`config.mk`:
```
export PLATFORM = ihp-sg13g2
export DESIGN_NAME = wind_mode_sequencer
export DESIGN_NICKNAME = d
export VERILOG_FILES = /design/src/rtl/wind_mode_sequencer.sv
export SDC_FILE = /design/constraint.sdc
export NUM_CORES = 1
export LEC_CHECK = 0
export ABC_AREA = 1
export BUFFER_PORTS_ARGS = -buffer_cell sg13g2_buf_2
export CAP_MARGIN = 20
export CORE_AREA = 18 18 128 131
export DETAILED_ROUTE_END_ITERATION = 6
export DIE_AREA = 0 0 146 149
export SLEW_MARGIN = 10
export SYNTH_ARGS = -nofsm -noshare
export SYNTH_HDL_FRONTEND = slang
export SYNTH_SLANG_ARGS = --single-unit
```
`constraint.sdc`:
```
create_clock -name clk -period 1.86 [get_ports clk]
set_input_delay 0.186 -clock clk [delete_from_list [all_inputs] [get_ports clk]]
set_output_delay 0.186 -clock clk [all_outputs]
set_load 0.03 [all_outputs]
```
`src/rtl/wind_mode_sequencer.sv`:
```
// Tick prescaler and mode selector for the wind-pattern light FSM.
// Mode comes from the manual switches or a calm -> R-to-L -> L-to-R rotation and only changes on ticks.
module wind_mode_sequencer #(
  parameter int TICK_DIV = 25_000_000,
  parameter int DWELL    = 8
) (
  input  logic       clk,
  input  logic       reset,
  input  logic [1:0] man_sw,
  input  logic       auto_en,
  input  logic       hold,
  output logic       tick,
  output logic [1:0] mode,
  output logic       mode_change,
  output logic       auto_active
);

  localparam int PC_W = $clog2(TICK_DIV);
  localparam int DW_W = $clog2(DWELL) + 1;
  localparam logic [PC_W-1:0] PC_MAX    = PC_W'(TICK_DIV - 1);
  localparam logic [DW_W-1:0] DWELL_MAX = DW_W'(DWELL - 1);

  typedef enum logic [1:0] {
    ST_MANUAL    = 2'd0,
    ST_AUTO_RUN  = 2'd1,
    ST_AUTO_HOLD = 2'd2
  } state_t;

  logic [1:0]      man_sw_meta_r, s_man_sw_r;
  logic            auto_en_meta_r, s_auto_en_r;
  logic            hold_meta_r, s_hold_r;
  logic [PC_W-1:0] pc_r;
  logic            tick_r;
  state_t          state_r;
  logic [DW_W-1:0] dwell_r;
  logic            first_r;
  logic [1:0]      mode_r;
  logic            mode_change_r;
  logic            auto_active_r;
  logic [1:0]      man_mode_s;

  // The switch code 11 has no pattern of its own and falls back to calm.
  function automatic logic [1:0] man_map(input logic [1:0] sw);
    man_map = (sw == 2'b11) ? 2'b00 : sw;
  endfunction

  function automatic logic [1:0] next_mode(input logic [1:0] m);
    case (m)
      2'b00:   next_mode = 2'b01;
      2'b01:   next_mode = 2'b10;
      default: next_mode = 2'b00;
    endcase
  endfunction

  assign man_mode_s = man_map(s_man_sw_r);

  // Two-flop synchronizers for the board switches.
  always_ff @(posedge clk or posedge reset) begin
    if (reset) begin
      man_sw_meta_r  <= 2'b00;
      s_man_sw_r     <= 2'b00;
      auto_en_meta_r <= 1'b0;
      s_auto_en_r    <= 1'b0;
      hold_meta_r    <= 1'b0;
      s_hold_r       <= 1'b0;
    end else begin
      man_sw_meta_r  <= man_sw;
      s_man_sw_r     <= man_sw_meta_r;
      auto_en_meta_r <= auto_en;
      s_auto_en_r    <= auto_en_meta_r;
      hold_meta_r    <= hold;
      s_hold_r       <= hold_meta_r;
    end
  end

  // Prescaler producing the single-cycle step enable.
  always_ff @(posedge clk or posedge reset) begin
    if (reset) begin
      pc_r   <= {PC_W{1'b0}};
      tick_r <= 1'b0;
    end else begin
      tick_r <= (pc_r == PC_MAX);
      pc_r   <= (pc_r == PC_MAX) ? {PC_W{1'b0}} : pc_r + PC_W'(1);
    end
  end

  // Mode FSM; leaving or entering auto suppresses that cycle's tick update.
  always_ff @(posedge clk or posedge reset) begin
    if (reset) begin
      state_r       <= ST_MANUAL;
      dwell_r       <= {DW_W{1'b0}};
      first_r       <= 1'b0;
      mode_r        <= 2'b00;
      mode_change_r <= 1'b0;
      auto_active_r <= 1'b0;
    end else begin
      mode_change_r <= 1'b0;
      case (state_r)
        ST_MANUAL: begin
          if (s_auto_en_r) begin
            state_r       <= ST_AUTO_RUN;
            auto_active_r <= 1'b1;
            dwell_r       <= {DW_W{1'b0}};
            first_r       <= 1'b1;
          end else if (tick_r) begin
            mode_r        <= man_mode_s;
            mode_change_r <= (man_mode_s != mode_r);
          end
        end
        ST_AUTO_RUN, ST_AUTO_HOLD: begin
          if (!s_auto_en_r) begin
            state_r       <= ST_MANUAL;
            auto_active_r <= 1'b0;
          end else begin
            state_r <= s_hold_r ? ST_AUTO_HOLD : ST_AUTO_RUN;
            // A hold landing on a tick cycle still lets this tick advance.
            if (tick_r && (state_r == ST_AUTO_RUN)) begin
              if (first_r) begin
                first_r       <= 1'b0;
                dwell_r       <= {DW_W{1'b0}};
                mode_r        <= 2'b00;
                mode_change_r <= (mode_r != 2'b00);
              end else if (dwell_r == DWELL_MAX) begin
                dwell_r       <= {DW_W{1'b0}};
                mode_r        <= next_mode(mode_r);
                mode_change_r <= 1'b1;
              end else begin
                dwell_r <= dwell_r + DW_W'(1);
              end
            end
          end
        end
        default: begin
          state_r       <= ST_MANUAL;
          auto_active_r <= 1'b0;
          first_r       <= 1'b0;
        end
      endcase
    end
  end

  assign tick        = tick_r;
  assign mode        = mode_r;
  assign mode_change = mode_change_r;
  assign auto_active = auto_active_r;

endmodule
```
; Word-level counts from Yosys, hierarchy flattened
; Cells that the tools add are included.
; W data, S select, Z words.
[word_totals]
out_inout_bits = 5
word_cells = 73
in_bits = 6
regBits = 45
[op_classes]
n_eq_ne = 14
n_addsub = 2
mux = 33
reduce_logical = 10
[op_table]
columns = cell, n
row1 = $add A25 B1 Y25 const B, 1
row2 = $eq A25 B25 Y1 const B, 1
row3 = $mux W25, 1
row4 = $mux W2, 10
row5 = $mux W4, 5
row6 = $ne A2 B2 Y1 const B, 6
row7 = $pmux W2 S2, 3
row8 = $mux W1, 10
row9 = $pmux W4 S2, 1
row10 = $pmux W1 S2, 3
row11 = $reduce_and A6 Y1, 1
row12 = $add A4 B1 Y4 const B, 1
row13 = $eq A2 B1 Y1 const B, 2
row14 = $eq A2 B2 Y1 const B, 2
row15 = $eq A4 B3 Y1 const B, 1
row16 = $logic_not A2 Y1, 2
row17 = $reduce_and A4 Y1, 1
row18 = $reduce_bool A2 Y1, 2
row19 = $ne A3 B3 Y1 const B, 1
row20 = $reduce_and A3 Y1, 1
row21 = $ne A2 B2 Y1, 1
row22 = $reduce_and A2 Y1, 1
row23 = $reduce_or A2 Y1, 1
row24 = $logic_and A1 B1 Y1, 1

; Depth between registers and ports, before layout
; Gate-level depths: netlist of the first run.
[logic_depth]
depth_word = 7
ltp_mapped = 12
ltp_nobuf = 12

; Worst setup path after synthesis of the first run
; OpenSTA, ideal clock, no wires.
[synth_path]
path_type = flip-flop to flip-flop
start = reg pc_r[0]
end = reg pc_r[24]
setup_time_ns = 0.119
setup_slack_ns = 0.213
n_path_buf = 0
required_ns = 1.741
synth_period_minus_slack_ns = 1.647
arrival_time_ns = 1.528
stages_incl_launch_ff = 12
path_cell_list = dfrbpq_1 nand2_2 nor3_2 nand4_1 nor3_2 nand3_1 nor3_2 nand3_1 nor3_2 nand2_1 nand2_1 nor2b_2
[synth_between]
elab_chain_len = 2
elab_cells_between_ends = 3
cone_classes = add/sub: 1 / eq/ne: 1 / mux: 1
[synth_rtl]
columns = element, line
row1 = start: declaration, 32  ; logic [PC_W-1:0] pc_r;
row2 = start signal: assignment, 79  ; pc_r <= {PC_W{1'b0}};
row3 = start signal: assignment, 83  ; pc_r <= (pc_r == PC_MAX) ? {PC_W{1'b0}} : pc_r + PC_W'(1);
row4 = $add A25 B1 Y25 / $eq A25 B25 Y1 (equally long branches), 83
row5 = $mux W25 (*), 83
; Every way passes the cells marked *; elsewhere a longest branch is shown, timed or not.
; A chain may end at the register's enable or synchronous reset.

; Worst setup path in the final report of the first run
; Same ends and word-level chain as after synthesis.

==> results of run 1 <==
routing by layer:
layer / wire length (um) / GRT usage (%) / vias to the layer above
Metal1: - / - / 748
Metal3: 2040 / 5.29 / 8
Metal2: 2280 / 7.58 / 567
Metal5: 0 / 0 / -
Metal4: 23 / 0 / 0
cell usage in the layout (no fill, tap or decap), types with 3 or more instances in the layout:
cell type / count
dfrbpq_1: 45
inv_1: 30
nor2_1: 27
nand2_1: 20
nor3_1: 12
buf_2: 12
a21oi_1: 11
buf_4: 9
buf_1: 9
nand3_1: 8
nor2b_1: 7
nor3_2: 6
o21ai_1: 6
xnor2_1: 5
nand2b_1: 4
nand4_1: 3
xor2_1: 3
nor4_1: 3
a22oi_1: 3
power by group through the flow:
stage / Combinational, mW / Sequential [mW] / Clock (mW)
5_1_grt: 0.0924 / 1.37 / 0.434
3_5_place_dp: 0.0795 / 1.38 / 0
4_1_cts: 0.0801 / 1.37 / 0.401
3_3_place_gp: 0.0776 / 1.38 / 0
6_report: 0.0788 / 1.37 / 0.383
2_1_floorplan: 0.0538 / 1.38 / 0
state kept, by name, indices dropped and copies added, names as in the netlist:
| register | flops |
|---|---|
| state_r | 2 |
| auto_en_meta_r | 1 |
| mode | 2 |
| auto_active | 1 |
| s_auto_en_r | 1 |
| hold_meta_r | 1 |
| first_r | 1 |
| pc_r | 25 |
| tick | 1 |
| s_man_sw_r | 2 |
| mode_change | 1 |
| man_sw_meta_r | 2 |
| s_hold_r | 1 |
| dwell_r | 4 |
repair_timing:
action / CTS / global route
setup buffers: 0 / 1
hold buffers: 0 / 0
gates resized for setup: 0 / 0
setup endpoints to repair: 0 / 3
worst min path at each step:
stage,startpoint,end,slack (ns),cells after the start
finish,man_sw[0],man_sw_meta_r[0],0.04,1
global placement,man_sw_meta_r[0],s_man_sw_r[0],0.18,0
CTS,man_sw[0],man_sw_meta_r[0],0.03,1
floorplan,auto_en_meta_r,s_auto_en_r,0.18,0
detailed placement,man_sw_meta_r[0],s_man_sw_r[0],0.18,0
global route,man_sw[0],man_sw_meta_r[0],0.008,1
cells by family after synthesis:
family,share of synthesized area (%)
and+or+nand+nor,24.6
AOI/OAI and AO/OA,5.26
xor gates and xnor gates,3.27
buffers and inverters,4.75
DFF,62.1
worst max-delay path: cells and delay by family, from the launching register on:
family | cells | cell delay, ns
and+or+nand+nor | 11 | 1.22
buffers and inverters | 1 | 0.12
DFF | 1 | 0.21
through the flow:
| stage | utilization, % | power (mW) | hold WS [ns] | setup slack, ns | instances |
|---|---|---|---|---|---|
| after global routing | 32.2 | 1.89 | 0.00761 | 0.00336 | 233 |
| final | 32.2 | 1.83 | 0.0418 | 0.198 | 233 |
| after global placement | 30.9 | 1.46 | 0.185 | 0.262 | 220 |
| after CTS | 32.1 | 1.85 | 0.0299 | 0.183 | 232 |
| after detailed placement | 30.9 | 1.46 | 0.185 | 0.199 | 220 |
| after floorplan | - | 1.44 | 0.184 | 0.213 | 201 |
area by class of cell:
| class | count | area [um2] | area share [%] |
|---|---|---|---|
| inverter | 29 | 161 | 4.18 |
| sequential | 45 | 2200 | 57.0 |
| clock inverter | 3 | 16.3 | 0.423 |
| multi-input combinational | 126 | 1180 | 30.5 |
| timing repair buffer | 21 | 174 | 4.51 |
| clock buffer | 9 | 131 | 3.38 |
==> flow_summary.yaml, run 1 <==
power:
  p_switching_uw: 266
  switching_share_pct: 14.6
  power.leakage_nw: 523
  sequentialPowerShare_pct: 74.7
  powerDensity_mw_per_mm2: 473
  clockPowerShare_pct: 21.0
  ir_drop_mv: 5.04
  p_int_mw: 1.56
  combPwrFrac_pct: 4.3
sta:
  slew_violations: 0
  relSlewSlack_pct: 89.5
  clock.fmax_mhz: 602
  rsz0062_at_grt: "no"
  period_share_pct: 89.4
  setup_violations: 0
  skew_ns: 0.00347
  finalSetupTns_ns: 0
  worst-slew-pin-transition_ns: 0.262
  fanout_violations: 0
  finalHoldViolations: 0
  period_needed_ns: 1.66
grt:
  grt_pass1_vias: 1384
  grt_pass1_wl_mm: 7.53
  grt_max_degree: 9
  antenna_found_initial: 0
  grt_usage_pct: 3.14
  globalRouteOverflowTotal: 0
synth:
  netlist_top_cells_count: "dfrbpq_1 (45), inv_1 (27), nor2_1 (27)"
  synth_cells: 201
  seq_area_frac_synth_pct: 62.1
  yosys_most_used_dff: "dfrbpq_1"
  synth_top_cell_by_area: "dfrbpq_1"
  ys_types: 23
  yosysWarnings: 1
  synth_top_area_share_pct: 62.1
  synth_fp_nets: 207
  yosysMostFrequentCell: "dfrbpq_1"
  postSynthAreaPerCell_um2: 17.7
  synthTopCellsByArea: "dfrbpq_1 (62%), nor2_1 (5.5%), inv_1 (4.1%), nand2_1 (4.1%), nor3_1 (3.1%)"
  ys_ff_latch: 45
  syn_area_mm2: 0.00355
setup_path:
  endpoint_kind: "flip-flop"
  critical_path_class: "reg2reg"
  rr_endpoint: "pc_r[24]"
  slowest_stage: "dfrbpq_1"
  setup.worst_path.start: "pc_r[0]"
  crit_top_cell: "nor3_2"
  worstRegToRegCells: 12
  required_ns: 1.97
  endpoint: "pc_r[24]"
  cpPeakStageDelay_ns: 0.21
  r2r_start: "pc_r[0]"
  critPathLaunchType: "flip-flop"
  worstPathCellList: "nand2_2 -> nor3_2 -> nand4_1 -> buf_2 -> nor3_2 -> nand3_1 -> nor3_2 -> nand3_1 -> nor3_2 -> nand2_1 -> nand2_1 -> nor2b_2"
  cp.arrival_ns: 1.77
  rrSetupSlack_ns: 0.20
  critPathMaxFanout: 4
detailed_routing:
  vias: 1323
  routed_wl_mm: 4.34
  detail_route.wl_per_cell_um: 18.6
  antenna_left: 0
  drc: 0
  vias_per_cell: 5.68
  first_pass_iters: 4
  dr.first_iter.drc_count: 67
clock_network:
  clk_latency_ns: 0.23
  cts_sinks: 45
  cts.clk_slew.worst_paths_ns: 0.04
  root_buffer: "buf_4"
  clockBufferDepth: 2
  htreeDepth: 3
  tritoncts: "built"
  cts_buffers: 9
floorplan:
  boundaryPins: 11
  die_x_um: 146
  die_h_um: 149
  fp.dieArea_mm2: 0.0218
  core_mm2: 0.0120
  nWellTaps: 0
  fp-row-count: 29
  start_util_pct: 29.6
placement:
  numPortBuffers: 10
  dpl.hpwl_mm: 3.28
  placed_area_mm2: 0.00371
  place_congestion: 0.462
finish:
  fin_area_mm2: 0.00386
  area_growth_pct: 8.84
  nFillCells: 781
  drive_gt1_share_pct: 14.6
  diodes: 0
  nNetsFinal: 238
job:
  max_cap_viol_count: 0
hold_path:
  min_path_type: "in2reg"
status:
  status: "finished clean"
Power figures use the tool's default switching activity.
==> run 2, diff against run 1 <==
--- a/config.mk
+++ b/config.mk
@@ -8,9 +8,9 @@
 export ABC_AREA = 1
 export BUFFER_PORTS_ARGS = -buffer_cell sg13g2_buf_2
 export CAP_MARGIN = 20
-export CORE_AREA = 18 18 128 131
+export CORE_AREA = 18 18 96 176
 export DETAILED_ROUTE_END_ITERATION = 6
-export DIE_AREA = 0 0 146 149
+export DIE_AREA = 0 0 114 194
 export SLEW_MARGIN = 10
 export SYNTH_ARGS = -nofsm -noshare
 export SYNTH_HDL_FRONTEND = slang
==> run 2 against run 1 <==
Compared with the run above:
- sequential cell count is the same
- routed wire length grew 9.8%
- combinational power is essentially flat
- cell count is the same
- largest cell class unchanged
==> flow_summary.yaml, run 2 (synthesis gave the netlist of run 1 again) <==
finish:
  nNetsFinal: 238
  top_register: "pc_r"
  drive_gt1_share_pct: 14.2
  area_growth_pct: 11.1
  final_common_cell: "dfrbpq_1"
  final_cell_mix: "dfrbpq_1 (45), inv_1 (30), nor2_1 (27)"
  reg_top3: "pc_r (25), dwell_r (4)"
  diodes: 0
  fin_area_mm2: 0.00394
  largest_reg_flops: 25
  nFillCells: 794
setup_path:
  endpoint_kind: "flip-flop"
  slowest_stage: "dfrbpq_1"
  crit_top_cell: "nor3_2"
  critPathLaunchType: "flip-flop"
  worstPathCellList: "nand2_2 -> nor3_2 -> nand4_1 -> nor3_2 -> nand3_1 -> nor3_2 -> nand3_1 -> nor3_2 -> nand2_1 -> nand2_1 -> nor2b_2"
  cpPeakStageDelay_ns: 0.21
  required_ns: 1.91
  critical_path_class: "reg2reg"
  critPathMaxFanout: 4
  cp.arrival_ns: 1.70
grt:
  grt_max_degree: 9
  globalRouteOverflowTotal: 0
  grt_pass1_wl_mm: 7.98
  grt_usage_pct: 3.45
  antenna_found_initial: 0
  grt_pass1_vias: 1343
sta:
  finalSetupTns_ns: 0
  period_share_pct: 88.4
  setup_violations: 0
  skew_ns: 0.00263
  fanout_violations: 0
  slew_violations: 0
  period_needed_ns: 1.64
  finalHoldViolations: 0
  relSlewSlack_pct: 89.1
  worst-slew-pin-transition_ns: 0.273
  clock.fmax_mhz: 608
  worst_slack_ns: 0.216
  rsz0062_at_grt: "no"
power:
  combPwrFrac_pct: 3.9
  power.leakage_nw: 522
  p_switching_uw: 299
  ir_drop_mv: 3.15
  powerDensity_mw_per_mm2: 518
  clockPowerShare_pct: 29.0
  switching_share_pct: 14.6
  p_int_mw: 1.74
  sequentialPowerShare_pct: 67.1
detailed_routing:
  detail_route.wl_per_cell_um: 20.4
  antenna_left: 0
  metal2_length_mm: 3.03
  first_pass_iters: 4
  wl_metal3_mm: 1.66
  drc: 0
  routed_wl_mm: 4.76
  dr.first_iter.drc_count: 54
  vias_per_cell: 5.84
  vias: 1361
  dr_wl_metal4_um: 71
placement:
  dp_slack_ns: 0.134
  numPortBuffers: 10
  place_congestion: 0.463
  dpl.hpwl_mm: 3.71
  placed_area_mm2: 0.00370
floorplan:
  fp-row-count: 41
  nWellTaps: 0
  fp.dieArea_mm2: 0.0221
  die_h_um: 194
  die_x_um: 114
  start_util_pct: 29.5
  core_mm2: 0.0121
  boundaryPins: 11
clock_network:
  htreeDepth: 3
  tritoncts: "built"
  clk_latency_ns: 0.17
  hold_buffers: 0
  clockBufferDepth: 2
  cts_sinks: 45
  root_buffer: "buf_8"
  cts.clk_slew.worst_paths_ns: 0.03
  cts_buffers: 9
job:
  max_cap_viol_count: 0
status:
  status: "finished clean"
hold_path:
  min_path_type: "in2reg"
run 2: cell count changes in the layout (fill, tap and decap cells not counted):
| cell | delta |
|---|---|
| buf_4 | -9 |
| buf_8 | +9 |
| buf_2 | -1 |
| buf_1 | +1 |
run 2: power by group through the flow:
stage	combinational [mW]	sequential, mW	clock [mW]
2_1_floorplan	0.0538	1.38	0
3_3_place_gp	0.0780	1.38	0
3_5_place_dp	0.0792	1.38	0
4_1_cts	0.0796	1.37	0.610
5_1_grt	0.0903	1.38	0.642
6_report	0.0788	1.37	0.593
run 2: metrics by stage:
| stage | hold WS [ns] | util (%) | total power, mW | std cells |
|---|---|---|---|---|
| 2_1_floorplan | 0.184 | - | 1.44 | 201 |
| 3_3_place_gp | 0.184 | 30.7 | 1.46 | 219 |
| 3_5_place_dp | 0.184 | 30.7 | 1.46 | 219 |
| 4_1_cts | 0.0846 | 32.6 | 2.06 | 231 |
| 5_1_grt | 0.0784 | 32.7 | 2.11 | 233 |
| 6_report | 0.100 | 32.7 | 2.04 | 233 |
run 2: repair_timing:
item | in CTS | in global routing
endpoints found under the hold margin | 0 | 0
resized for setup | 0 | 0
setup buffers | 0 | 2
setup endpoints to repair | 0 | 4
run 2: final timing paths:
path | start | slack [ns] | to | depth (start not counted)
setup / recovery | pc_r[0] | 0.22 | pc_r[24] | 11
hold / removal | man_sw[0] | 0.10 | man_sw_meta_r[0] | 1
setup reg to reg | pc_r[0] | 0.22 | pc_r[24] | 11
hold reg to reg | man_sw_meta_r[1] | 0.19 | s_man_sw_r[1] | 0
max in group asynchronous | reset | 1.01 | pc_r[21] | 4
min in group asynchronous | reset | 0.31 | dwell_r[2] | 2
run 2: final cells by class:
type / instances / area [um2] / area share (%)
inverter: 29 / 161 / 4.09
sequential: 45 / 2200 / 55.9
clock buffer: 9 / 212 / 5.38
clock inverter: 3 / 16.3 / 0.414
timing repair buffer: 21 / 172 / 4.37
multi-input combinational: 126 / 1180 / 29.9
run 2: layer usage:
| metal | share of wire [%] | global-route usage, % |
|---|---|---|
| Metal2 | 64 | 10.2 |
| Metal3 | 35 | 4.24 |
| Metal4 | 1.5 | 0 |
| Metal5 | 0 | 0 |
run 2: critical path, delay by kind of cell (launching register included):
family | cells | cell delay, ns
simple gates | 11 | 1.31
flops | 1 | 0.21
==> run 3, diff against run 2 <==
--- a/config.mk
+++ b/config.mk
@@ -6,11 +6,14 @@
 export NUM_CORES = 1
 export LEC_CHECK = 0
 export ABC_AREA = 1
-export BUFFER_PORTS_ARGS = -buffer_cell sg13g2_buf_2
 export CAP_MARGIN = 20
+export CELL_PAD_IN_SITES_DETAIL_PLACEMENT = 0
+export CELL_PAD_IN_SITES_GLOBAL_PLACEMENT = 1
 export CORE_AREA = 18 18 96 176
 export DETAILED_ROUTE_END_ITERATION = 6
 export DIE_AREA = 0 0 114 194
+export DONT_BUFFER_PORTS = 1
+export PLACE_DENSITY_LB_ADDON = 0.1
 export SLEW_MARGIN = 10
 export SYNTH_ARGS = -nofsm -noshare
 export SYNTH_HDL_FRONTEND = slang
==> run 3 against run 2 <==
Compared with the run above:
- clock power rose by 2%
- die area did not move
- cell count fell by 3.0%
- hold slack got worse by 0.060 ns
- count of clock-buffer cells in the layout did not move
- global-route usage rose by 0.36 points
- combinational power fell by 8.6%
- register-to-register slack got worse by 0.03 ns
- power rose by 0.27%
- non-clock buffer count fell by 7
- critical path depth did not move
- sequential cell count did not move
==> flow_summary.yaml, run 3 (synthesis gave the netlist of run 1 again) <==
setup_path:
  slowest_stage: "dfrbpq_1"
  worstPathCellList: "nand2_2 -> nor3_2 -> nand4_1 -> nor3_2 -> nand3_1 -> nor3_2 -> nand3_1 -> nor3_2 -> nand2_1 -> nand2_1 -> nor2b_2"
  required_ns: 1.92
  endpoint_kind: "flip-flop"
  cpPeakStageDelay_ns: 0.21
  crit_top_cell: "nor3_2"
  critPathLaunchType: "flip-flop"
  critPathMaxFanout: 4
  cp.arrival_ns: 1.73
  critical_path_class: "reg2reg"
clock_network:
  cts.clk_slew.worst_paths_ns: 0.03
  cts_buffers: 9
  cts.repair.resized: 0
  root_buffer: "buf_8"
  clk_latency_ns: 0.17
  htreeDepth: 3
  clockBufferDepth: 2
  cts_sinks: 45
  tritoncts: "built"
finish:
  nNetsFinal: 231
  drive_gt1_share_pct: 9.73
  final_util_pct: 32.1
  diodes: 0
  area_growth_pct: 9.10
  final_common_cell: "dfrbpq_1"
  final_cell_mix: "dfrbpq_1 (45), inv_1 (30), nor2_1 (27)"
  top_register: "pc_r"
  largest_reg_flops: 25
  reg_top3: "pc_r (25), dwell_r (4)"
  nFillCells: 819
grt:
  grt_usage_pct: 3.81
  globalRouteOverflowTotal: 0
  grt_pass1_wl_mm: 8.72
  grt_pass1_vias: 1379
  antenna_found_initial: 0
  grt_max_degree: 9
floorplan:
  nWellTaps: 0
  die_x_um: 114
  fp-row-count: 41
  fp.dieArea_mm2: 0.0221
  core_mm2: 0.0121
  die_h_um: 194
  start_util_pct: 29.5
  boundaryPins: 11
sta:
  period_share_pct: 89.9
  finalHoldViolations: 0
  fanout_violations: 0
  slew_violations: 0
  finalSetupTns_ns: 0
  clock.fmax_mhz: 598
  skew_ns: 0.00372
  worst-slew-pin-transition_ns: 0.406
  setup_violations: 0
  relSlewSlack_pct: 83.8
  period_needed_ns: 1.67
detailed_routing:
  routed_wl_mm: 5.41
  first_pass_iters: 4
  detail_route.wl_per_cell_um: 23.9
  wl_metal3_mm: 1.83
  antenna_left: 0
  dr.first_iter.drc_count: 42
  dr_wl_metal4_um: 44
  vias: 1327
  vias_per_cell: 5.87
  metal2_length_mm: 3.54
  drc: 0
placement:
  place_congestion: 0.436
  dpl.hpwl_mm: 4.17
  numPortBuffers: 0
power:
  ir_drop_mv: 2.78
  power.leakage_nw: 522
  powerDensity_mw_per_mm2: 529
hold_path:
  min_path_type: "in2reg"
status:
  status: "finished clean"
job:
  max_cap_viol_count: 0
==> run 3: cell count changes in the layout (fill, tap and decap cells not counted), sizes merged <==
cell  delta
buf      -7
==> run 3: what timing repair did <==
item / in CTS / in global routing
setup buffers: 0 / 3
hold buffers: 0 / 0
endpoints found under the setup margin: 0 / 2
==> run 3: final cells by class <==
class	count	area, um2	area share [%]
Sequential cell	45	2200	56.9
Clock inverter	3	16.3	0.422
Clock buffer	9	212	5.48
Multi-Input combinational cell	126	1180	30.4
Inverter	29	161	4.17
Timing Repair Buffer	14	102	2.62
==> run 3: final timing paths <==
path / from / end / slack (ns) / cells after the start
max: pc_r[0] / pc_r[24] / 0.19 / 11
min: hold / hold_meta_r / 0.04 / 0
max reg2reg: pc_r[0] / pc_r[24] / 0.19 / 11
min reg2reg: hold_meta_r / s_hold_r / 0.19 / 0
max in group asynchronous: reset / pc_r[10] / 1.08 / 3
min in group asynchronous: reset / s_hold_r / 0.25 / 1
==> run 3: per-stage QoR <==
stage / instances / total power, mW / hold slack (ns) / area, um2 / setup WS, ns
after floorplan: 201 / 1.44 / 0.184 / 3550 / 0.213
after global placement: 211 / 1.46 / 0.184 / 3620 / 0.180
after detailed placement: 211 / 1.46 / 0.186 / 3620 / 0.150
after CTS: 223 / 2.07 / 0.0233 / 3850 / 0.135
after global routing: 226 / 2.12 / 0.0132 / 3870 / -0.00437
final: 226 / 2.05 / 0.0405 / 3870 / 0.189
==> run 3: power breakdown <==
group          internal, mW  switching, mW
combinational        0.0236         0.0484
sequential             1.36         0.0191
clock                 0.360          0.242
total                  1.74          0.309
==> run 3: worst max-delay path: cells and delay by family, from the launching register on <==
kind             cells  cell delay (ns)
AND/OR/NAND/NOR     11             1.35
flip-flops           1             0.21
==> run 3: per-layer routing <==
layer   vias to the layer above  global-route usage [%]  part of all wire, %
Metal5                        -                       0                    0
Metal4                        0                       0                 0.81
Metal3                       10                    4.61                   34
Metal2                      579                    11.4                   65
Metal1                      738                       -                    -
